===== config.mk =====
export PLATFORM = asap7
export DESIGN_NAME = reg_file_arbiter_flat
export DESIGN_NICKNAME = d
export VERILOG_FILES = /design/src/rtl/reg_file_arbiter_pkg.sv /design/src/rtl/reg_file_arbiter_if.sv /design/src/rtl/reg_file_arbiter_rr_arbiter2.sv /design/src/rtl/reg_file_arbiter.sv /design/src/flat_wrapper.sv
export SDC_FILE = /design/constraint.sdc
export NUM_CORES = 1
export LEC_CHECK = 0
export BUFFER_PORTS_ARGS = -buffer_cell BUFx2_ASAP7_75t_R
export CAP_MARGIN = 15
export CELL_PAD_IN_SITES_DETAIL_PLACEMENT = 0
export CELL_PAD_IN_SITES_GLOBAL_PLACEMENT = 1
export CORE_AREA = 1 1 10.8 11
export CORNER = WC
export CTS_CLUSTER_DIAMETER = 50
export DETAILED_ROUTE_END_ITERATION = 7
export DIE_AREA = 0 0 11.8 12
export GPL_TIMING_DRIVEN = 0
export PLACE_DENSITY_LB_ADDON = 0.1
export SETUP_SLACK_MARGIN = 10.0
export SKIP_CTS_REPAIR_TIMING = 1
export SLEW_MARGIN = 40
export SYNTH_ARGS = -nofsm -noshare
export SYNTH_HDL_FRONTEND = slang
export SYNTH_HIERARCHICAL = 1
export SYNTH_MINIMUM_KEEP_SIZE = 0
export SYNTH_SLANG_ARGS = --single-unit
export TNS_END_PERCENT = 10

===== constraint.sdc =====
# times in ps, capacitances in fF
create_clock -name CLK -period 325 [get_ports CLK]
set_input_delay 81.25 -clock CLK [delete_from_list [all_inputs] [get_ports CLK]]
set_output_delay 81.25 -clock CLK [all_outputs]
set_load 5 [all_outputs]

===== src/rtl/reg_file_arbiter_pkg.sv =====
// Shared types and constants for the two-port register-file arbiter.
// Holds the FSM state encoding and the address-to-CE decode helper.
package reg_file_arb_pkg;

  localparam int NUM_PORTS = 2;
  localparam int DATA_W    = 8;
  localparam int ADDR_W    = 2;
  localparam int NUM_REGS  = 1 << ADDR_W;

  typedef enum logic [1:0] {
    IDLE   = 2'd0,
    ACCESS = 2'd1,
    RESP   = 2'd2
  } state_e;

  // One-hot register enable for a given register address.
  function automatic logic [NUM_REGS-1:0] onehot_addr(input logic [ADDR_W-1:0] addr);
    onehot_addr = {{(NUM_REGS-1){1'b0}}, 1'b1} << addr;
  endfunction

endpackage


===== src/rtl/reg_file_arbiter_if.sv =====
// Requester-side bus of the register-file arbiter: both ports' commands and responses.
// The arbiter uses the slave modport, the requesters the master modport.
interface reg_file_arbiter_if;
  import reg_file_arb_pkg::*;

  logic [NUM_PORTS-1:0] REQ;
  logic [NUM_PORTS-1:0] WE;
  logic [ADDR_W-1:0]    ADDR0;
  logic [ADDR_W-1:0]    ADDR1;
  logic [DATA_W-1:0]    WDATA0;
  logic [DATA_W-1:0]    WDATA1;
  logic [NUM_PORTS-1:0] GNT;
  logic [NUM_PORTS-1:0] DONE;
  logic [DATA_W-1:0]    RDATA0;
  logic [DATA_W-1:0]    RDATA1;
  logic                 BUSY;

  modport master (
    output REQ, WE, ADDR0, ADDR1, WDATA0, WDATA1,
    input  GNT, DONE, RDATA0, RDATA1, BUSY
  );

  modport slave (
    input  REQ, WE, ADDR0, ADDR1, WDATA0, WDATA1,
    output GNT, DONE, RDATA0, RDATA1, BUSY
  );

endinterface


===== src/rtl/reg_file_arbiter_rr_arbiter2.sv =====
// Two-requester round-robin arbiter; the caller owns the 1-bit priority pointer
// and registers ptr_next_o, which hands priority to the loser after each grant.
module rr_arbiter2 (
  input  logic [1:0] req_i,
  input  logic       update_i,
  input  logic       ptr_i,
  output logic [1:0] gnt_o,
  output logic       winner_o,
  output logic       ptr_next_o
);

  // Grant decode and pointer advance.
  always_comb begin
    gnt_o      = 2'b00;
    winner_o   = 1'b0;
    ptr_next_o = ptr_i;
    case (req_i)
      2'b01: begin
        gnt_o    = 2'b01;
        winner_o = 1'b0;
      end
      2'b10: begin
        gnt_o    = 2'b10;
        winner_o = 1'b1;
      end
      2'b11: begin
        gnt_o    = ptr_i ? 2'b10 : 2'b01;
        winner_o = ptr_i;
      end
      default: begin
        gnt_o    = 2'b00;
        winner_o = 1'b0;
      end
    endcase
    if (update_i && (req_i != 2'b00)) begin
      ptr_next_o = ~winner_o;
    end else begin
      ptr_next_o = ptr_i;
    end
  end

endmodule


===== src/rtl/reg_file_arbiter.sv =====
// Serializes two requesters onto the single register-file port: IDLE -> ACCESS -> RESP.
// Every output is a register, so REQ never reaches GNT combinationally.
module reg_file_arbiter
  import reg_file_arb_pkg::*;
(
  input  logic                CLK,
  input  logic                RSTN,
  reg_file_arbiter_if.slave   bus,
  output logic [ADDR_W-1:0]   RF_ADDR,
  output logic [NUM_REGS-1:0] RF_CE,
  output logic [DATA_W-1:0]   RF_DATA_IN,
  input  logic [DATA_W-1:0]   RF_DATA_OUT
);

  state_e               state_q;
  logic                 ptr_q;
  logic                 ptr_d;
  logic                 cmd_id_q;
  logic                 cmd_we_q;
  logic [NUM_PORTS-1:0] gnt_q;
  logic [NUM_PORTS-1:0] done_q;
  logic                 busy_q;
  logic [DATA_W-1:0]    rdata0_q;
  logic [DATA_W-1:0]    rdata1_q;
  logic [ADDR_W-1:0]    rf_addr_q;
  logic [NUM_REGS-1:0]  rf_ce_q;
  logic [DATA_W-1:0]    rf_din_q;

  logic [1:0]           arb_gnt_s;
  logic                 winner_s;
  logic                 win_we_s;
  logic [ADDR_W-1:0]    win_addr_s;
  logic [DATA_W-1:0]    win_wdata_s;

  rr_arbiter2 u_arb (
    .req_i      (bus.REQ),
    .update_i   (state_q == IDLE),
    .ptr_i      (ptr_q),
    .gnt_o      (arb_gnt_s),
    .winner_o   (winner_s),
    .ptr_next_o (ptr_d)
  );

  assign win_we_s    = winner_s ? bus.WE[1] : bus.WE[0];
  assign win_addr_s  = winner_s ? bus.ADDR1 : bus.ADDR0;
  assign win_wdata_s = winner_s ? bus.WDATA1 : bus.WDATA0;

  // Sequencer FSM with command, RF-drive and response registers.
  always_ff @(posedge CLK or negedge RSTN) begin
    if (!RSTN) begin
      state_q   <= IDLE;
      ptr_q     <= 1'b0;
      cmd_id_q  <= 1'b0;
      cmd_we_q  <= 1'b0;
      gnt_q     <= 2'b00;
      done_q    <= 2'b00;
      busy_q    <= 1'b0;
      rdata0_q  <= {DATA_W{1'b0}};
      rdata1_q  <= {DATA_W{1'b0}};
      rf_addr_q <= {ADDR_W{1'b0}};
      rf_ce_q   <= {NUM_REGS{1'b0}};
      rf_din_q  <= {DATA_W{1'b0}};
    end else begin
      ptr_q <= ptr_d;
      case (state_q)
        IDLE: begin
          done_q <= 2'b00;
          if (bus.REQ != 2'b00) begin
            state_q   <= ACCESS;
            cmd_id_q  <= winner_s;
            cmd_we_q  <= win_we_s;
            gnt_q     <= arb_gnt_s;
            busy_q    <= 1'b1;
            rf_addr_q <= win_addr_s;
            rf_din_q  <= win_wdata_s;
            rf_ce_q   <= win_we_s ? onehot_addr(win_addr_s) : {NUM_REGS{1'b0}};
          end else begin
            gnt_q   <= 2'b00;
            busy_q  <= 1'b0;
            rf_ce_q <= {NUM_REGS{1'b0}};
          end
        end
        ACCESS: begin
          state_q <= RESP;
          gnt_q   <= 2'b00;
          rf_ce_q <= {NUM_REGS{1'b0}};
          busy_q  <= 1'b1;
        end
        RESP: begin
          // RF_DATA_OUT now reflects the address driven during ACCESS.
          state_q <= IDLE;
          busy_q  <= 1'b0;
          done_q  <= cmd_id_q ? 2'b10 : 2'b01;
          if (!cmd_we_q && cmd_id_q) begin
            rdata1_q <= RF_DATA_OUT;
          end else if (!cmd_we_q) begin
            rdata0_q <= RF_DATA_OUT;
          end else begin
            rdata0_q <= rdata0_q;
          end
        end
        default: begin
          state_q <= IDLE;
          gnt_q   <= 2'b00;
          done_q  <= 2'b00;
          busy_q  <= 1'b0;
          rf_ce_q <= {NUM_REGS{1'b0}};
        end
      endcase
    end
  end

  assign bus.GNT    = gnt_q;
  assign bus.DONE   = done_q;
  assign bus.BUSY   = busy_q;
  assign bus.RDATA0 = rdata0_q;
  assign bus.RDATA1 = rdata1_q;
  assign RF_ADDR    = rf_addr_q;
  assign RF_CE      = rf_ce_q;
  assign RF_DATA_IN = rf_din_q;

endmodule


===== src/flat_wrapper.sv =====
// flat-port wrapper written by rule: the top's interface ports become plain ports
module reg_file_arbiter_flat import reg_file_arb_pkg::*;
  (CLK, RSTN, RF_ADDR, RF_CE, RF_DATA_IN, RF_DATA_OUT, bus_REQ, bus_WE, bus_ADDR0, bus_ADDR1, bus_WDATA0, bus_WDATA1, bus_GNT, bus_DONE, bus_RDATA0, bus_RDATA1, bus_BUSY);
  reg_file_arbiter_if bus_i ();
  input  logic CLK;
  input  logic RSTN;
  output logic [ADDR_W-1:0] RF_ADDR;
  output logic [NUM_REGS-1:0] RF_CE;
  output logic [DATA_W-1:0] RF_DATA_IN;
  input  logic [DATA_W-1:0] RF_DATA_OUT;
  input wire logic [$bits(bus_i.REQ)-1:0] bus_REQ;
  input wire logic [$bits(bus_i.WE)-1:0] bus_WE;
  input wire logic [$bits(bus_i.ADDR0)-1:0] bus_ADDR0;
  input wire logic [$bits(bus_i.ADDR1)-1:0] bus_ADDR1;
  input wire logic [$bits(bus_i.WDATA0)-1:0] bus_WDATA0;
  input wire logic [$bits(bus_i.WDATA1)-1:0] bus_WDATA1;
  output wire logic [$bits(bus_i.GNT)-1:0] bus_GNT;
  output wire logic [$bits(bus_i.DONE)-1:0] bus_DONE;
  output wire logic [$bits(bus_i.RDATA0)-1:0] bus_RDATA0;
  output wire logic [$bits(bus_i.RDATA1)-1:0] bus_RDATA1;
  output wire logic [$bits(bus_i.BUSY)-1:0] bus_BUSY;
  assign bus_i.REQ = bus_REQ;
  assign bus_i.WE = bus_WE;
  assign bus_i.ADDR0 = bus_ADDR0;
  assign bus_i.ADDR1 = bus_ADDR1;
  assign bus_i.WDATA0 = bus_WDATA0;
  assign bus_i.WDATA1 = bus_WDATA1;
  assign bus_GNT = bus_i.GNT;
  assign bus_DONE = bus_i.DONE;
  assign bus_RDATA0 = bus_i.RDATA0;
  assign bus_RDATA1 = bus_i.RDATA1;
  assign bus_BUSY = bus_i.BUSY;
  reg_file_arbiter u_core (.CLK(CLK), .RSTN(RSTN), .bus(bus_i), .RF_ADDR(RF_ADDR), .RF_CE(RF_CE), .RF_DATA_IN(RF_DATA_IN), .RF_DATA_OUT(RF_DATA_OUT));
endmodule

==> results of run 1 <==
[state kept, by name, indices dropped and copies added (netlist names)]
name and flops:
u_core/state_q 2, u_core/bus.DONE 2, u_core/ptr_q 1, u_core/bus.BUSY 1
u_core/RF_DATA_IN 8, u_core/bus.GNT 2, u_core/cmd_id_q 1, u_core/RF_CE 4
u_core/bus.RDATA0 8, u_core/bus.RDATA1 8, u_core/cmd_we_q 1, u_core/RF_ADDR 2
[critical path, stage by stage, from the launching register on]
cell	delay, ps
DFFASRHQNx1	105
INVx2	24
OA21x2	48
AND2x2	35
AO21x1	30
BUFx2	31
OR2x2	25
OA21x2	30
[Yosys cell counts (3+ instances only)]
master       instances
DFFASRHQNx1         40
BUFx3                7
AO32x1               6
BUFx2                3
AOI21x1             12
INVx1               49
BUFx12f              3
NAND2x1             26
OA21x2              20
OA211x2              8
AO21x1               3
AND2x2               6
[where the power goes]
| group | switching, W | leakage, nW | internal (W) |
|---|---|---|---|
| sequential | 0.0000347 | 97.4 | 0.000190 |
| clock | 0.0000382 | 16.5 | 0.0000406 |
| combinational | 0.000196 | 303 | 0.000179 |
[area by class of cell]
cell class | instances | area (µm²)
Buffer | 11 | 1.71
Clock buffer | 8 | 0.948
Fill cell | 569 | 54.0
Inverter | 51 | 2.32
Multi-Input combinational cell | 93 | 9.59
Sequential cell | 40 | 15.2
Tap cell | 72 | 2.10
Tie cell | 40 | 1.75
Timing Repair Buffer | 87 | 7.42
[metrics by stage]
| step | TNS (ps) | utilization | setup WS (ps) | instance area, µm² | cells |
|---|---|---|---|---|---|
| after global routing | -1615 | 0.432 | -41.8 | 41.0 | 402 |
| after global placement | -723 | 0.398 | -52.1 | 37.8 | 379 |
| after CTS | -1104 | 0.413 | -47.0 | 39.2 | 389 |
| final | -792 | 0.432 | -29.3 | 41.0 | 402 |
| after detailed placement | -761 | 0.403 | -54.1 | 38.3 | 381 |
| after floorplan | -88.3 | - | -14.1 | 30.7 | 239 |
[path summary, 6_finish.rpt]
path | from | to | slack [ps] | cells after the start
min in group CLK | RF_DATA_OUT[3] | u_core/bus.RDATA0[3]$_DFFE_PN0P_ | 26 | 2
hold reg to reg | u_core/RF_DATA_IN[3]$_DFFE_PN0P_ | u_core/RF_DATA_IN[3]$_DFFE_PN0P_ | 83 | 1
hold / removal | RSTN | u_core/bus.BUSY$_DFF_PN0_ | 6 | 2
max in group asynchronous | RSTN | u_core/bus.RDATA1[6]$_DFFE_PN0P_ | 228 | 3
setup / recovery | u_core/ptr_q$_DFF_PN0_ | u_core/cmd_we_q$_DFFE_PN0P_ | -29 | 7
setup reg to reg | u_core/ptr_q$_DFF_PN0_ | u_core/cmd_we_q$_DFFE_PN0P_ | -29 | 7
[kinds of logic (layout without fill, tap and decap cells)]
group | count (synthesis) | after routing | synth area share
buffers and inverters | 66 | 157 | 0.145
AO/OA/AOI/OAI | 53 | 53 | 0.201
AND/OR/NAND/NOR | 40 | 40 | 0.129
other | 1 | 40 | 0.00151
flip-flops | 40 | 40 | 0.524
[per-layer routing]
layer | routed length, µm | up-vias
M1 | - | 830
M2 | 231 | 1087
M3 | 272 | 92
M4 | 66 | 33
M5 | 31 | 0
M6 | 0 | 0
M7 | 0 | -
==> summary.md, run 1 <==
| Metric | Value |
|---|---|
| Most common cell after layout, fill and taps aside | `INVx1` |
| Hpwl dp | `459 µm` |
| Async SR Flop Fraction | `1.00` |
| Die X | `11.8 µm` |
| Kind of critical path | `flop to flop` |
| # rows | `36` |
| Syn-to-layout area delta | `41.7%` |
| Critical Path Fanout Max | `5` |
| Busiest grt layer | `M2` |
| NumNets Final | `363` |
| Hold slack | `5.53 ps` |
| Status | `complete, but fails checks` |
| WL final | `601 µm` |
| Drt first pass iters | `3` |
| Grt total ovfl | `0` |
| Top post-synthesis cells by area | `DFFASRHQNx1 52%, NAND2x1 7.9%, INVx1 7.4%, OA21x2 7.1%, AOI21x1 4.8%` |
| Top_reg_cell synth | `DFFASRHQNx1` |
| Crit start category | `flop` |
| Num CTS Buffers | `5` |
| Port bufs | `68` |
| CP Data Required Time | `380 ps` |
| H-tree depth | `2` |
| M2 global-route usage | `0.109` |
| Netlist cell types | `24` |
| Hold WC Path Type | `primary input to asynchronous set/reset pin` |
| Max Buffers Root-to-Sink | `2` |
| First-pass GRT wire length | `946 µm` |
| Clock-pin slew on the worst setup and hold paths | `63 ps` |
| Syn Inst Count | `200` |
| Post-synthesis cell area | `28.9 µm²` |
| Vias in the first global route | `2,038` |
| Via count | `2,042` |
| Grt M3 use | `0.0959` |
| Fin Clk Skew | `10.2 ps` |
| Share of the synthesized area in the top cell type | `0.524` |
| Clock Latency Late Sink | `81 ps` |
| Mapped Avg Cell Area | `0.145 µm²` |
| Most frequent cells in the layout | `47 x INVx1, 46 x BUFx2, 45 x BUFx3` |
| Residual DRC | `0` |
| Yosys warns | `34` |
| Clk sinks | `40` |
| DR iter-0 viols | `26` |
| Cell Pwr Density | `16,600 nW/µm²` |
| Routing usage on M4 | `0.0326` |
| WL per Instance | `1.50 µm` |
| Final worst slack | `-29.3 ps` |
| Final hold vios | `0` |
| Tcrit/Tclk final | `1.09` |
| FF+latch count, synth | `40` |
| CP endpoint kind | `flop` |
| Crit path arrival time | `409 ps` |
| Setup violators final | `56` |
| Max-cap check violation count | `0` |
| Worst Tran Pin Value | `77.7 ps` |
| Synth area leader | `DFFASRHQNx1` |
| GRT Total Usage | `0.0521` |
| Routability congestion estimate | `0.502` |
| Violated checks | `setup timing` |
| Share of post-route cells with drive strength above 1 | `0.461` |
| Overall power | `0.000679 W` |
| Leak pwr | `417 nW` |
| Root Driver | `BUFx2` |
| F_max | `2820 MHz` |
| DR vias/cell | `5.08` |
| Diode count | `0` |
| RSZ-0062 raised after global routing | `true` |
| Largest net degree at the start of global routing | `18` |
| Die ar. | `142 µm²` |
| VDD IR max | `4.51 mV` |
| Slew HR | `0.757` |
| Initial core utilization | `0.304` |
| Number of top-level pins | `69` |
| Final Critical Period | `354 ps` |
| Slew Viols, Final | `0` |
| Seq/Total Area, Yosys | `0.524` |
| TritonCTS clock tree | `built` |
| Core Footprint | `95.0 µm²` |
| Height of the die | `12 µm` |
| Final ANT Viol Nets | `0` |
Power figures use the tool's default switching activity.
==> run 2, diff against run 1 <==
--- a/config.mk
+++ b/config.mk
@@ -5,7 +5,7 @@
 export SDC_FILE = /design/constraint.sdc
 export NUM_CORES = 1
 export LEC_CHECK = 0
-export BUFFER_PORTS_ARGS = -buffer_cell BUFx2_ASAP7_75t_R
+export BUFFER_PORTS_ARGS = -buffer_cell BUFx4_ASAP7_75t_R
 export CAP_MARGIN = 15
 export CELL_PAD_IN_SITES_DETAIL_PLACEMENT = 0
 export CELL_PAD_IN_SITES_GLOBAL_PLACEMENT = 1
==> constraint.sdc (replaced) <==
# times in ps, capacitances in fF
create_clock -name CLK -period 360 [get_ports CLK]
set_input_delay 90 -clock CLK [delete_from_list [all_inputs] [get_ports CLK]]
set_output_delay 90 -clock CLK [all_outputs]
set_load 5 [all_outputs]
==> summary.md, run 2 (synthesis results as in run 1) <==
| Metric | Value |
|---|---|
| Status | `complete, no violations` |
| WL final | `600 µm (-0.17%)` |
| Worst path bufs/invs | `2 (unchanged)` |
| TritonCTS clock tree | `built` |
| Worst Tran Pin Value | `157 ps (+79.4 ps)` |
| Critical Path Fanout Max | `5 (unchanged)` |
| Final hold vios | `0 (unchanged)` |
| Core Footprint | `95.0 µm² (unchanged)` |
| Leak pwr | `444 nW (+6.4%)` |
| F_max | `2840 MHz (+0.47%)` |
| DR vias/cell | `5.29 (+4.1%)` |
| FF/Latch Area | `15.2 µm² (unchanged)` |
| Delay-heaviest family, CP | `compound AO/OA/AOI/OAI gates` |
| WL per Instance | `1.53 µm (+2.4%)` |
| Final ANT Viol Nets | `0 (unchanged)` |
| NumNets Final | `354 (-2.5%)` |
| CP endpoint kind | `flop` |
| Slew Viols, Final | `0 (unchanged)` |
| Setup violators final | `0 (-100%)` |
| Fin Clk Skew | `6.51 ps (-3.69 ps)` |
| Share of post-route cells with drive strength above 1 | `0.441 (-0.0200)` |
| Critical Path Max Stage Delay | `102 ps (-2 ps)` |
| Drt first pass iters | `3 (unchanged)` |
| Crit start category | `flop` |
| RSZ-0062 raised after global routing | `true` |
| Initial core utilization | `0.304 (unchanged)` |
| CP Data Required Time | `420 ps (+40 ps)` |
| Inst Count DP | `379 (-0.52%)` |
| Root Driver | `BUFx2` |
| CP cell instances | `INVx2 > OA21x2 > AND2x2 > AO21x1 > AND2x4 > AO32x1 > BUFx3` |
| Grt total ovfl | `0 (unchanged)` |
| H-tree depth | `2 (unchanged)` |
| Port bufs | `68 (unchanged)` |
| Busiest grt layer | `M2` |
| Vias in the first global route | `2,059 (+1.0%)` |
| Die X | `11.8 µm (unchanged)` |
| Num CTS Buffers | `5 (unchanged)` |
| Overall power | `0.000632 W (-6.9%)` |
| Area of the multi-input gates | `9.65 µm² (+0.61%)` |
| Final Critical Period | `353 ps (-1.66 ps)` |
| Kind of critical path | `flop to flop` |
| Clock-pin slew on the worst setup and hold paths | `56 ps (-7 ps)` |
| Post-place setup slack | `-55.3 ps (-1.17 ps)` |
| Via count | `2,072 (+1.5%)` |
| # rows | `36 (unchanged)` |
| Max stage delay cell, worst path | `DFFASRHQNx1` |
| Routability congestion estimate | `0.525 (+4.6%)` |
| Most frequent cells in the layout | `48 x BUFx4, 47 x INVx1, 40 x DFFASRHQNx1, 40 x TIEHIx1, 26 x NAND2x1` |
| Hpwl dp | `437 µm (-4.7%)` |
| Finished Layout Cells | `392 (-2.5%)` |
| Max-cap check violation count | `0 (unchanged)` |
| Largest net degree at the start of global routing | `41 (+23)` |
| Residual DRC | `0 (unchanged)` |
| Die ar. | `142 µm² (unchanged)` |
| Routing usage on M4 | `0.0320 (-0.000572)` |
| GRT Total Usage | `0.0540 (+0.00194)` |
| Most common cell after layout, fill and taps aside | `BUFx4` |
| Crit path arrival time | `412 ps (+3 ps)` |
| Final worst slack | `7.39 ps (+36.7 ps)` |
| Slew HR | `0.509 (-0.248)` |
| Tcrit/Tclk final | `0.979 (-0.111)` |
| Syn-to-layout area delta | `45.2%` |
| Clk sinks | `40 (unchanged)` |
| VDD IR max | `4.11 mV (-8.8%)` |
| Max Buffers Root-to-Sink | `2 (unchanged)` |
| Height of the die | `12 µm (unchanged)` |
| M2 global-route usage | `0.118 (+0.00906)` |
| Grt M3 use | `0.0948 (-0.00106)` |
| Clock Latency Late Sink | `78 ps (-3 ps)` |
| Setup_tns | `0 ps (+792 ps)` |
| Diode count | `0 (unchanged)` |
| DR iter-0 viols | `30 (+15%)` |
| Number of fillers in the final layout | `530 (-6.9%)` |
| First-pass GRT wire length | `973 µm (+2.9%)` |
| Cell Pwr Density | `15,100 nW/µm² (-9.1%)` |
| Number of top-level pins | `69 (unchanged)` |
| Hold WC Path Type | `primary input to asynchronous set/reset pin` |
==> run 2: changes by cell type in the layout (fill, tap and decap cells not counted), sizes merged <==
cell	before	now
BUF	106	96
==> run 2: area by class of cell <==
type,count,share of cell area
Clock buffer,7,0.0170
Buffer,12,0.0427
Sequential cell,40,0.361
Tap cell,72,0.0500
Tie cell,40,0.0417
Inverter,51,0.0552
Multi-Input combinational cell,93,0.230
Timing Repair Buffer,77,0.203
==> run 2: path summary, 6_finish.rpt <==
path | startpoint | end | slack (ps) | depth (start not counted)
max in group asynchronous | RSTN | u_core/RF_DATA_IN[1]$_DFFE_PN0P_ | 281 | 1
max reg2reg | u_core/ptr_q$_DFF_PN0_ | u_core/RF_CE[3]$_DFFE_PN0N_ | 7 | 7
min in group CLK | RF_DATA_OUT[5] | u_core/bus.RDATA0[5]$_DFFE_PN0P_ | 47 | 2
min | RSTN | u_core/bus.BUSY$_DFF_PN0_ | 31 | 1
max | u_core/ptr_q$_DFF_PN0_ | u_core/RF_CE[3]$_DFFE_PN0N_ | 7 | 7
min reg2reg | u_core/RF_DATA_IN[0]$_DFFE_PN0P_ | u_core/RF_DATA_IN[0]$_DFFE_PN0P_ | 83 | 1
==> run 2: routing by layer <==
| layer | part of all wire | vias up | routed length (µm) |
|---|---|---|---|
| M2 | 0.40 | 1126 | 242 |
| M6 | 0 | 0 | 0 |
| M3 | 0.44 | 101 | 262 |
| M5 | 0.053 | 0 | 32 |
| M7 | 0 | - | 0 |
| M1 | - | 811 | - |
| M4 | 0.11 | 34 | 63 |
==> run 2: report_power, final <==
group | switching [W] | internal, W | total (W)
sequential | 0.0000306 | 0.000172 | 0.000202
clock | 0.0000329 | 0.0000257 | 0.0000587
combinational | 0.000182 | 0.000189 | 0.000371
==> run 2: per-stage QoR <==
step	instance area, µm²	utilization	hold WS, ps
floorplan	30.7	-	61.8
global placement	39.7	0.418	83.9
detailed placement	39.7	0.418	84.0
CTS	40.4	0.425	30.7
global route	42.0	0.442	26.1
finish	42.0	0.442	30.5
==> run 3, diff against run 2 <==
--- a/config.mk
+++ b/config.mk
@@ -9,11 +9,11 @@
 export CAP_MARGIN = 15
 export CELL_PAD_IN_SITES_DETAIL_PLACEMENT = 0
 export CELL_PAD_IN_SITES_GLOBAL_PLACEMENT = 1
-export CORE_AREA = 1 1 10.8 11
+export CORE_AREA = 1 1 9.5 9.7
 export CORNER = WC
 export CTS_CLUSTER_DIAMETER = 50
 export DETAILED_ROUTE_END_ITERATION = 7
-export DIE_AREA = 0 0 11.8 12
+export DIE_AREA = 0 0 10.5 10.7
 export GPL_TIMING_DRIVEN = 0
 export PLACE_DENSITY_LB_ADDON = 0.1
 export SETUP_SLACK_MARGIN = 10.0
==> summary.md, run 3 (synthesis results as in run 1) <==
| Metric | Value |
|---|---|
| Delay-heaviest family, CP | `compound AO/OA/AOI/OAI gates` |
| Setup violators final | `2 (+2)` |
| Vias in the first global route | `1,994 (-3.2%)` |
| Number of fillers in the final layout | `412 (-22%)` |
| WL final | `555 µm (-7.5%)` |
| Root Driver | `BUFx2` |
| DR iter-0 viols | `25 (-17%)` |
| Num CTS Buffers | `5 (unchanged)` |
| Number of top-level pins | `69 (unchanged)` |
| Crit. Startpoint | `u_core/ptr_q$_DFF_PN0_` |
| Max stage delay cell, worst path | `DFFASRHQNx1` |
| Final ANT Viol Nets | `0 (unchanged)` |
| Fin Clk Skew | `8.00 ps (+1.49 ps)` |
| P_int | `0.000394 W (+2.0%)` |
| M4 Wirelength | `61 µm (-3.2%)` |
| Area of the multi-input gates | `9.54 µm² (-1.2%)` |
| P_sw | `0.000245 W (about the same)` |
| Residual DRC | `0 (unchanged)` |
| CP endpoint kind | `flop` |
| DR vias/cell | `5.55 (+5.1%)` |
| Hpwl dp | `417 µm (-4.7%)` |
| NumNets Final | `353 (-0.28%)` |
| Final worst slack | `-1.68 ps (-9.07 ps)` |
| Final hold vios | `0 (unchanged)` |
| Critical Path Max Stage Delay | `103 ps (about the same)` |
| Most frequent cells in the layout | `47 x INVx1, 43 x BUFx4, 40 x DFFASRHQNx1, 40 x TIEHIx1, 26 x NAND2x1` |
| Setup_tns | `-2.67 ps (-2.67 ps)` |
| Die X | `10.5 µm (-11%)` |
| Initial core utilization | `0.410 (+0.106)` |
| Final Critical Period | `362 ps (+9.07 ps)` |
| Slew Viols, Final | `0 (unchanged)` |
| Via count | `2,122 (+2.4%)` |
| Max Buffers Root-to-Sink | `2 (unchanged)` |
| CP cell instances | `INVx2 > OA21x2 > AND2x2 > AO21x1 > AND2x4 > AO32x1 > BUFx3` |
| Switch share | `0.383 (-0.00467)` |
| # rows | `31 (-14%)` |
| Drt first pass iters | `2 (-1)` |
| Syn-to-layout area delta | `44.3%` |
| Inst Count DP | `369 (-2.6%)` |
| Violated checks | `setup timing` |
| Crit start category | `flop` |
| CP Data Required Time | `412 ps (-8 ps)` |
| Clk network pwr share | `0.108 (+0.015)` |
| Most common cell after layout, fill and taps aside | `INVx1` |
| Clk sinks | `40 (unchanged)` |
| Max-cap check violation count | `0 (unchanged)` |
| Cell Pwr Density | `15,300 nW/µm² (+1.9%)` |
| Critical Path Fanout Max | `5 (unchanged)` |
| Sequential share of power | `0.317 (-0.003)` |
| Grt total ovfl | `0 (unchanged)` |
| Overall power | `0.000640 W (+1.3%)` |
| Critical R2R Launch | `u_core/ptr_q$_DFF_PN0_` |
| Diode count | `0 (unchanged)` |
| Slew HR | `0.553 (+0.0438)` |
| Hold slack | `27.6 ps (-2.90 ps)` |
| Port bufs | `68 (unchanged)` |
| Status | `complete, but fails checks` |
| Finished Layout Cells | `382 (-2.6%)` |
| Core Footprint | `70.5 µm² (-26%)` |
| M2 Wirelength | `211 µm (-13%)` |
| Leak pwr | `447 nW (+0.84%)` |
| VDD IR max | `3.30 mV (-20%)` |
| Worst path bufs/invs | `2 (unchanged)` |
| WL per Instance | `1.45 µm (-5.1%)` |
| H-tree depth | `2 (unchanged)` |
| Crit path arrival time | `414 ps (about the same)` |
| First-pass GRT wire length | `904 µm (-7.1%)` |
| Clock-pin slew on the worst setup and hold paths | `57 ps (about the same)` |
| Kind of critical path | `flop to flop` |
| Die ar. | `112 µm² (-21%)` |
| DR WL M3 | `247 µm (-5.7%)` |
| RSZ-0062 raised after global routing | `true` |
| FF/Latch Area | `15.2 µm² (unchanged)` |
| Height of the die | `10.7 µm (-11%)` |
| Routability congestion estimate | `0.505 (-3.8%)` |
| Tcrit/Tclk final | `1.00 (+0.0252)` |
| Share of post-route cells with drive strength above 1 | `0.441 (unchanged)` |
| GRT Total Usage | `0.0643 (+0.0102)` |
| F_max | `2760 MHz (-2.5%)` |
| Hold WC Path Type | `primary input to asynchronous set/reset pin` |
| Clock Latency Late Sink | `79 ps (about the same)` |
| Part of the power in combinational logic | `0.574 (-0.013)` |
| Largest net degree at the start of global routing | `41 (unchanged)` |
| Worst Tran Pin Value | `143 ps (-14.0 ps)` |
| Top metal layer carrying routed signals | `M5` |
| TritonCTS clock tree | `built` |
==> run 3: cell type report <==
type | instances | area share
well taps | 62 | 0.0433
clock buffers | 8 | 0.0227
tie cells | 40 | 0.0419
repair buffers | 74 | 0.199
plain buffers | 14 | 0.0458
multi-input cells | 93 | 0.228
flip-flops and latches | 40 | 0.363
inverters | 51 | 0.0552
==> run 3: per-layer routing <==
metal  GRT usage  up-vias
M1             -      810
M2         0.142     1115
M3         0.113      160
M4        0.0332       37
M5        0.0306        0
M6             0        0
M7             0        -
==> run 3: worst reg2reg max path: stages, from the launching register on <==
cell and delay [ps]:
DFFASRHQNx1 103, INVx2 27, OA21x2 47, AND2x2 33, AO21x1 30, AND2x4 34, AO32x1 35, BUFx3 25
==> run 3: worst paths after layout <==
| kind | slack, ps | depth (start not counted) | end |
|---|---|---|---|
| min in group CLK | 46 | 2 | u_core/bus.RDATA0[6]$_DFFE_PN0P_ |
| worst min-delay path | 28 | 1 | u_core/RF_DATA_IN[6]$_DFFE_PN0P_ |
| worst max-delay path | -2 | 7 | u_core/RF_CE[1]$_DFFE_PN0N_ |
| worst max register to register | -2 | 7 | u_core/RF_CE[1]$_DFFE_PN0N_ |
| worst min register to register | 81 | 1 | u_core/RF_DATA_IN[5]$_DFFE_PN0P_ |
| max in group asynchronous | 288 | 1 | u_core/RF_CE[1]$_DFFE_PN0N_ |
==> run 3: stage by stage <==
| step | utilization | setup slack (ps) | cell area, µm² |
|---|---|---|---|
| global route | 0.592 | -11.5 | 41.7 |
| finish | 0.592 | -1.68 | 41.7 |
| detailed placement | 0.559 | -48.8 | 39.4 |
| CTS | 0.572 | -25.6 | 40.4 |
| floorplan | - | 11.3 | 30.7 |
| global placement | 0.559 | -48.8 | 39.4 |
==> run 3: power groups by stage <==
| stage | clock [W] | sequential [W] | combinational, W |
|---|---|---|---|
| after floorplan | 0 | 0.000202 | 0.000242 |
| after global routing | 0.0000733 | 0.000206 | 0.000384 |
| after detailed placement | 0 | 0.000206 | 0.000340 |
| after CTS | 0.0000702 | 0.000203 | 0.000341 |
| final | 0.0000694 | 0.000203 | 0.000368 |
| after global placement | 0 | 0.000206 | 0.000338 |
